## config.mk

```make
export PLATFORM = ihp-sg13g2
export DESIGN_NAME = peripheral_syn_reader_flat
export DESIGN_NICKNAME = d
export VERILOG_FILES = /design/src/rtl/syn_rd_pkg.sv /design/src/rtl/peripheral_syn_reader_if.sv /design/src/rtl/syn_rec_fifo.sv /design/src/rtl/peripheral_syn_reader.sv /design/src/flat_wrapper.sv
export SDC_FILE = /design/constraint.sdc
export NUM_CORES = 1
export LEC_CHECK = 0
export BUFFER_PORTS_ARGS = -buffer_cell sg13g2_buf_2
export CELL_PAD_IN_SITES_DETAIL_PLACEMENT = 0
export CELL_PAD_IN_SITES_GLOBAL_PLACEMENT = 1
export CORE_UTILIZATION = 40
export DETAILED_ROUTE_END_ITERATION = 8
export PLACE_DENSITY_LB_ADDON = 0.08
export RECOVER_POWER = 25
export SETUP_SLACK_MARGIN = 0.2
export SLEW_MARGIN = 20
export SYNTH_ARGS = -nofsm -noshare
export SYNTH_HDL_FRONTEND = slang
export SYNTH_SLANG_ARGS = --single-unit
```

## constraint.sdc

```tcl
create_clock -name clk -period 1.6 [get_ports clk]
set_clock_uncertainty 0.05 [all_clocks]
set_input_delay 0.16 -clock clk [delete_from_list [all_inputs] [get_ports clk]]
set_output_delay 0.16 -clock clk [all_outputs]
set_load 0.1 [all_outputs]
```

## src/rtl/syn_rd_pkg.sv

```systemverilog
// Shared types for the commit sync-register reader: record layout, beat count, capture states.
// SYN_RD_SEQ_EN adds a {seq, drop} header beat to every record.
package syn_rd_pkg;

   localparam int BEAT_W = 32;

`ifdef SYN_RD_SEQ_EN
   localparam int REC_BEATS = 7;
   typedef struct packed {
      logic [15:0] seq;
      logic [15:0] drop;
      logic [63:0] rfdata;
      logic [63:0] instrcnt;
      logic [63:0] pc;
   } syn_rec_t;
`else
   localparam int REC_BEATS = 6;
   typedef struct packed {
      logic [63:0] rfdata;
      logic [63:0] instrcnt;
      logic [63:0] pc;
   } syn_rec_t;
`endif

   localparam logic [2:0] LAST_BEAT = 3'(REC_BEATS - 1);

   typedef enum logic [1:0] {
      ST_IDLE = 2'd0,
      ST_UPD  = 2'd1,
      ST_LOAD = 2'd2
   } syn_state_e;

   // Payload word k of a record, low half of each 64-bit field first.
   function automatic logic [BEAT_W-1:0] rec_word(input syn_rec_t rec, input logic [2:0] k);
      logic [BEAT_W-1:0] w;
      case (k)
         3'd0:    w = rec.pc[31:0];
         3'd1:    w = rec.pc[63:32];
         3'd2:    w = rec.instrcnt[31:0];
         3'd3:    w = rec.instrcnt[63:32];
         3'd4:    w = rec.rfdata[31:0];
         3'd5:    w = rec.rfdata[63:32];
         default: w = {BEAT_W{1'b0}};
      endcase
      return w;
   endfunction

   function automatic logic [BEAT_W-1:0] beat_word(input syn_rec_t rec, input logic [2:0] beat);
      logic [BEAT_W-1:0] w;
`ifdef SYN_RD_SEQ_EN
      if (beat == 3'd0) begin
         w = {rec.seq, rec.drop};
      end else begin
         w = rec_word(rec, beat - 3'd1);
      end
`else
      w = rec_word(rec, beat);
`endif
      return w;
   endfunction

endpackage

```

## src/rtl/peripheral_syn_reader_if.sv

```systemverilog
// Valid/ready beat stream from the sync-register reader to the host/checker link.
interface peripheral_syn_reader_if;
   import syn_rd_pkg::*;

   logic [BEAT_W-1:0] m_tdata;
   logic              m_tvalid;
   logic              m_tready;
   logic              m_tlast;

   modport master (output m_tdata, output m_tvalid, output m_tlast, input m_tready);
   modport slave  (input m_tdata, input m_tvalid, input m_tlast, output m_tready);

endinterface

```

## src/rtl/syn_rec_fifo.sv

```systemverilog
// Synchronous record FIFO; the caller never pushes when full without a same-cycle pop.
module syn_rec_fifo
   import syn_rd_pkg::*;
#(
   parameter int DEPTH = 4
) (
   input  logic                   clk,
   input  logic                   resetn,
   input  logic                   push,
   input  logic                   pop,
   input  syn_rec_t               din,
   output syn_rec_t               dout,
   output logic                   full,
   output logic                   empty,
   output logic [$clog2(DEPTH):0] level
);
   localparam int AW = $clog2(DEPTH);

   syn_rec_t        mem_r [DEPTH];
   logic [AW-1:0]   wr_ptr_r;
   logic [AW-1:0]   rd_ptr_r;
   logic [AW:0]     count_r;

   // Record storage; contents are don't-care until counted in.
   always_ff @(posedge clk) begin
      if (push) begin
         mem_r[wr_ptr_r] <= din;
      end
   end

   // Pointers wrap naturally because DEPTH is a power of two.
   always_ff @(posedge clk or negedge resetn) begin
      if (!resetn) begin
         wr_ptr_r <= {AW{1'b0}};
         rd_ptr_r <= {AW{1'b0}};
         count_r  <= {(AW+1){1'b0}};
      end else begin
         if (push) begin
            wr_ptr_r <= wr_ptr_r + AW'(1);
         end
         if (pop) begin
            rd_ptr_r <= rd_ptr_r + AW'(1);
         end
         case ({push, pop})
            2'b10:   count_r <= count_r + (AW+1)'(1);
            2'b01:   count_r <= count_r - (AW+1)'(1);
            default: count_r <= count_r;
         endcase
      end
   end

   assign dout  = mem_r[rd_ptr_r];
   assign full  = (count_r == (AW+1)'(DEPTH));
   assign empty = (count_r == {(AW+1){1'b0}});
   assign level = count_r;

endmodule

```

## src/rtl/peripheral_syn_reader.sv

```systemverilog
// Commit sync-register reader: captures {rfData,instrcnt,pc} per commit and streams it as 32-bit beats.
// Optional SYN_RD_SEQ_EN prepends a {seq, drop_cnt} header beat to each record.
module peripheral_syn_reader
   import syn_rd_pkg::*;
#(
   parameter int DEPTH  = 4,
   parameter int DROP_W = 16
) (
   input  logic                      clk,
   input  logic                      resetn,
   input  logic                      sync_valid,
   input  logic [127:0]              syn_reg1,
   input  logic [127:0]              syn_reg2,
   output logic                      syn_reg1_update,
   peripheral_syn_reader_if.master   strm,
   output logic [DROP_W-1:0]         drop_cnt,
   output logic [$clog2(DEPTH):0]    fifo_level
);
   syn_state_e        state_r;
   logic              upd_r;
   logic [DROP_W-1:0] drop_cnt_r;
   logic [2:0]        beat_r;
   syn_rec_t          rec_in_s;
   syn_rec_t          head_s;
   logic              full_s, empty_s, tvalid_s, last_s, pop_s, push_s;
   logic              lost_commit_s, lost_rec_s;
   logic [1:0]        drop_inc_s;
   logic              syn_reg2_unused_s;

   function automatic logic [DROP_W-1:0] sat_add(input logic [DROP_W-1:0] a, input logic [1:0] inc);
      logic [DROP_W+1:0] sum;
      sum = (DROP_W+2)'(a) + (DROP_W+2)'(inc);
      if (sum > (DROP_W+2)'({DROP_W{1'b1}})) begin
         return {DROP_W{1'b1}};
      end else begin
         return sum[DROP_W-1:0];
      end
   endfunction

`ifdef SYN_RD_SEQ_EN
   logic [15:0] seq_r;

   function automatic logic [15:0] sat16(input logic [DROP_W-1:0] v);
      logic [DROP_W+16:0] ext;
      ext = (DROP_W+17)'(v);
      if (ext > (DROP_W+17)'(17'h0FFFF)) begin
         return 16'hFFFF;
      end else begin
         return ext[15:0];
      end
   endfunction

   // Sequence number of the next record to be pushed.
   always_ff @(posedge clk or negedge resetn) begin
      if (!resetn) begin
         seq_r <= 16'h0000;
      end else if (push_s) begin
         seq_r <= seq_r + 16'h0001;
      end else begin
         seq_r <= seq_r;
      end
   end
`endif

   // Push/pop/drop decisions; a pop on the final beat frees space for a same-cycle push.
   always_comb begin
      tvalid_s      = !empty_s;
      last_s        = (beat_r == LAST_BEAT);
      pop_s         = tvalid_s && strm.m_tready && last_s;
      push_s        = (state_r == ST_LOAD) && (!full_s || pop_s);
      lost_commit_s = sync_valid && (state_r != ST_IDLE);
      lost_rec_s    = (state_r == ST_LOAD) && full_s && !pop_s;
      drop_inc_s    = {1'b0, lost_commit_s} + {1'b0, lost_rec_s};
      rec_in_s          = '0;
      rec_in_s.pc       = syn_reg1[63:0];
      rec_in_s.instrcnt = syn_reg1[127:64];
      rec_in_s.rfdata   = syn_reg2[63:0];
`ifdef SYN_RD_SEQ_EN
      rec_in_s.seq      = seq_r;
      rec_in_s.drop     = sat16(drop_cnt_r);
`endif
   end

   // Capture FSM: request a syn_reg1 update, then sample both registers one cycle later.
   always_ff @(posedge clk or negedge resetn) begin
      if (!resetn) begin
         state_r <= ST_IDLE;
         upd_r   <= 1'b0;
      end else begin
         case (state_r)
            ST_IDLE: begin
               state_r <= sync_valid ? ST_UPD : ST_IDLE;
               upd_r   <= sync_valid;
            end
            ST_UPD: begin
               state_r <= ST_LOAD;
               upd_r   <= 1'b0;
            end
            ST_LOAD: begin
               state_r <= ST_IDLE;
               upd_r   <= 1'b0;
            end
            default: begin
               state_r <= ST_IDLE;
               upd_r   <= 1'b0;
            end
         endcase
      end
   end

   // Lost commits and discarded records; saturates rather than wrapping.
   always_ff @(posedge clk or negedge resetn) begin
      if (!resetn) begin
         drop_cnt_r <= {DROP_W{1'b0}};
      end else begin
         drop_cnt_r <= sat_add(drop_cnt_r, drop_inc_s);
      end
   end

   // Beat index within the head record; advances only on an accepted beat.
   always_ff @(posedge clk or negedge resetn) begin
      if (!resetn) begin
         beat_r <= 3'd0;
      end else if (tvalid_s && strm.m_tready) begin
         beat_r <= last_s ? 3'd0 : beat_r + 3'd1;
      end else begin
         beat_r <= beat_r;
      end
   end

   syn_rec_fifo #(.DEPTH(DEPTH)) u_fifo (
      .clk    (clk),
      .resetn (resetn),
      .push   (push_s),
      .pop    (pop_s),
      .din    (rec_in_s),
      .dout   (head_s),
      .full   (full_s),
      .empty  (empty_s),
      .level  (fifo_level)
   );

   assign syn_reg2_unused_s = ^syn_reg2[127:64];
   assign syn_reg1_update   = upd_r;
   assign drop_cnt          = drop_cnt_r;
   assign strm.m_tvalid     = tvalid_s;
   assign strm.m_tlast      = tvalid_s && last_s;
   assign strm.m_tdata      = tvalid_s ? beat_word(head_s, beat_r) : {BEAT_W{1'b0}};

endmodule

```

## src/flat_wrapper.sv

```systemverilog
// flat-port wrapper written by rule: the top's interface ports become plain ports
module peripheral_syn_reader_flat import syn_rd_pkg::*;
#(
   parameter int DEPTH  = 4,
   parameter int DROP_W = 16
)
  (clk, resetn, sync_valid, syn_reg1, syn_reg2, syn_reg1_update, drop_cnt, fifo_level, strm_m_tdata, strm_m_tvalid, strm_m_tlast, strm_m_tready);
  peripheral_syn_reader_if strm_i ();
  input  logic clk;
  input  logic resetn;
  input  logic sync_valid;
  input  logic [127:0] syn_reg1;
  input  logic [127:0] syn_reg2;
  output logic syn_reg1_update;
  output logic [DROP_W-1:0] drop_cnt;
  output logic [$clog2(DEPTH):0] fifo_level;
  output wire logic [$bits(strm_i.m_tdata)-1:0] strm_m_tdata;
  output wire logic [$bits(strm_i.m_tvalid)-1:0] strm_m_tvalid;
  output wire logic [$bits(strm_i.m_tlast)-1:0] strm_m_tlast;
  input wire logic [$bits(strm_i.m_tready)-1:0] strm_m_tready;
  assign strm_m_tdata = strm_i.m_tdata;
  assign strm_m_tvalid = strm_i.m_tvalid;
  assign strm_m_tlast = strm_i.m_tlast;
  assign strm_i.m_tready = strm_m_tready;
  peripheral_syn_reader #(.DEPTH(DEPTH), .DROP_W(DROP_W)) u_core (.clk(clk), .resetn(resetn), .sync_valid(sync_valid), .syn_reg1(syn_reg1), .syn_reg2(syn_reg2), .syn_reg1_update(syn_reg1_update), .strm(strm_i), .drop_cnt(drop_cnt), .fifo_level(fifo_level));
endmodule
```

==> results.md <==
* First drt pass iteration count at 5
* Root Buffer: buf_16
* GR Overflow Total at 0
* Crit start category: register
* Seq cells post-synth at 796
* RSZ-0062 raised after global routing: yes
* Worst reg-to-reg setup slack at -0.22 ns
* Combinational share of power at 0.359
* Routability Congestion at 0.497
* Finished Cell Area at 93800 um2
* Drt initial violations at 879
* Vias at 23568
* RR Endpoint: u_core.u_fifo.mem_r[0][154]
* Failing checks: fanout limit, setup timing
* Crit path DAT at 1.76 ns
* TritonCTS buffer count at 117
* Critical Path End Type: output pin
* Antenna violations before repair at 3
* Die area at 202000 um2
* Critical Path RT at 1.39 ns
* DPL Wire Length at 113000 um
* Setup tns final at -75.38 ns
* Critical R2R Launch: u_core.beat_r[1]
* Hold worst-path end: u_core.beat_r[0]
* Hold Vio Cnt, Final at 0
* R2R cell count at 14
* CP Max Fanout at 8
* FILL cells at 8527
* Final ANT Viol Nets at 0
* Synthesis Warnings at 1
* First-pass GRT wire length at 215000 um
* Switching Share at 0.244
* Largest net degree at the start of global routing at 17
* Avg Vias per Cell at 5.70
* Routed length on Metal3 at 66600 um
* Clock tree buffer depth at 3
* Worst-skew pair later-pin latency at 0.36 ns
* Die X at 449 um
* NumNets Final at 4381
* Minimum clock period after layout at 1.97 ns
* DP Area at 81200 um2
* Net switching power at 23300 uW
* Input/output buffers at 249
* Multiplexer fraction of the synthesized cell area at 0.305
* Simple logic cell fraction of the synthesized area at 0.0255
* Period utilization at 1.23
* Multi-input gate area at 25500 um2
* Distinct cells, synth at 34
* Initial Util at 0.402
* DRC at 0
* Top-Level Pins at 314
* Metal2 wire length at 79900 um
* Core Area at 170000 um2
* Detailed Route WL at 148000 um
* Clk slew on worst S/H paths at 0.03 ns
* Pins over their slew limit at 0
* Compound-Gate Fraction of Synth Area at 0.0358
* Share of layout cells above drive strength 1 at 0.209
* Share of the yosys chip area belonging to registers at 0.569
* Clock share of power at 0.187
* Xor/xnor share of the synthesized area at 0.00148
* Cell row count at 109
* # Max-Cap Violations at 0
* Setup-violating endpoint count in the final report at 434
* Number of global-route vias before repair at 26619
* Cell Area, Synth at 68600 um2
* LEAKAGE at 5.75 uW
* Seq pwr share at 0.455
* Pins over their fanout limit at 1
* Worst slew pin tran at 0.423 ns
* TritonCTS Sinks at 796
* Worst hold path stage count at 4
* P per Cell Area at 1020 nW/um2
* FF/Latch Area at 39000 um2
* Status: finished with violations
* Fmax at 508 MHz
* Top FF cell, synth: dfrbpq_1
* Hold Crit Class: in -> reg
* Worst VDD drop at 19.7 mV
* Num tapcells at 0
* CTS tree: done
* WS Path Type: reg -> out
* Largest family of logic cells by synthesized area: multiplexers
* Metal4 wire length at 1030 um
* Die Y at 449 um
* Headroom to the max-slew limit at 0.831
* Routed len/inst at 35.7 um
* Syn Inst Count at 2526
* Gr usage total at 0.0931
* Worst hold start: strm_m_tready
* Worst setup margin at -0.369 ns
* Pint at 72100 uW
* CTS HTree Levels at 4
* Synth-to-Final Area Change at 36.7%
* Syn Area/Cell at 27.1 um2
## critical path, cell delays in order, from the launching register on
cell and delay (ns):
dfrbpq_2 0.24, buf_16 0.12, buf_16 0.08, buf_16 0.08
buf_16 0.08, mux2_1 0.16, a22oi_1 0.11, and4_2 0.24
buf_8 0.10, a21oi_2 0.08, buf_16 0.11
## final cells by class
type / count / share of cell area
clock buffer: 129 / 0.0624
inverter: 12 / 0.000755
sequential: 796 / 0.416
antenna: 1 / 0.0000581
tie: 768 / 0.0595
multi-input combinational: 1505 / 0.272
clock inverter: 1 / 0.000116
timing repair buffer: 921 / 0.189
## state kept, by name, summed over array words and instances, names as in the netlist
signal,count
u_core.beat_r,3
u_core.u_fifo.level,3
u_core.u_fifo.rd_ptr_r,2
u_core.drop_cnt,16
u_core.u_fifo.wr_ptr_r,2
u_core.u_fifo.mem_r,768
u_core.state_r,2
## power by group through the flow
stage	combinational [uW]	sequential, uW	clock, uW
floorplan	19800	42600	0
global placement	31500	43200	0
detailed placement	31700	43600	0
CTS	33500	43400	18000
global route	36300	44100	18700
finish	34300	43400	17800
## worst max path at each step
stage | startpoint | endpoint | slack [ns] | cells past startpoint
floorplan | u_core.drop_cnt[0] | u_core.drop_cnt[13] | 0.16 | 7
global placement | u_core.beat_r[1] | strm_m_tdata[2] | -0.13 | 10
detailed placement | u_core.beat_r[1] | u_core.u_fifo.mem_r[2][143] | -0.38 | 11
CTS | u_core.u_fifo.rd_ptr_r[1] | strm_m_tdata[14] | -0.47 | 10
global route | u_core.u_fifo.rd_ptr_r[1] | strm_m_tdata[2] | -0.57 | 10
finish | u_core.u_fifo.rd_ptr_r[1] | strm_m_tdata[2] | -0.37 | 10
## cell usage in the layout (no fill, tap or decap), types with 5 or more instances in the layout
cell           count
buf_8            145
tiehi            768
mux4_1            56
dfrbpq_2          23
dlygate4sd3_1    194
mux2_1          1035
a21oi_1           26
a221oi_1          10
and2_2            10
dfrbpq_1         773
inv_1             11
a21oi_2           32
and4_2            18
nor3_1             6
o21ai_1           18
nor2_2             5
nor2_1            21
nor2b_1           19
buf_1             94
buf_4             52
and4_1            18
and2_1             7
buf_16           287
buf_2            278
nand3_1           13
nand2_1           24
nand4_1            7
xnor2_1            5
a22oi_1          146
## through the flow
| stage | cells | setup slack [ns] | hold slack [ns] | total power [uW] | utilization |
|---|---|---|---|---|---|
| floorplan | 3293 | 0.165 | 0.207 | 62400 | - |
| global placement | 3751 | -0.127 | 0.232 | 74700 | 0.476 |
| detailed placement | 3756 | -0.376 | 0.235 | 75300 | 0.477 |
| CTS | 4096 | -0.472 | 0.0919 | 94900 | 0.538 |
| global route | 4133 | -0.568 | 0.103 | 99100 | 0.550 |
| finish | 4133 | -0.369 | 0.133 | 95500 | 0.550 |
## cell usage after synthesis, drive strengths merged, types with 3 or more instances
library cell	count	area [um2]
mux4	56	2130
a21o	3	38.1
inv	12	65.3
nor3	7	63.5
and4	36	523
a22oi	146	1580
nor2b	22	203
mux2	1035	18800
nand2b	3	27.2
nor2	26	200
or2	3	27.2
a21oi	58	526
xnor2	5	72.6
nand4	7	76.2
a221oi	10	145
and2	17	154
nand2	28	210
nand3	13	118
buf	212	4270
o21ai	18	163
dfrbpq	796	39000
nor4	6	98.0
## layer usage
layer	vias up	track usage	share of wire
Metal2	10913	0.224	0.54
Metal3	162	0.154	0.45
Metal5	-	0	0.00019
Metal1	12489	-	-
Metal4	4	0.000267	0.0070
## kinds of logic (layout without fill, tap and decap cells)
| family | Yosys count | count (layout) |
|---|---|---|
| XOR/XNOR | 7 | 7 |
| flip-flops | 796 | 796 |
| buffers and inverters | 224 | 1063 |
| AO/OA/AOI/OAI | 235 | 235 |
| AND/OR/NAND/NOR | 172 | 172 |
| other | 1 | 769 |
| multiplexers | 1091 | 1091 |
## repair_timing
action	in CTS	in global routing
cloned	0	0
setup buffers	16	36
endpoints found under the hold margin	770	0
resized for setup	163	118
hold buffers	194	0
pin swaps	68	64
endpoints found under the setup margin	803	821
(Power assumes the default switching activity.)
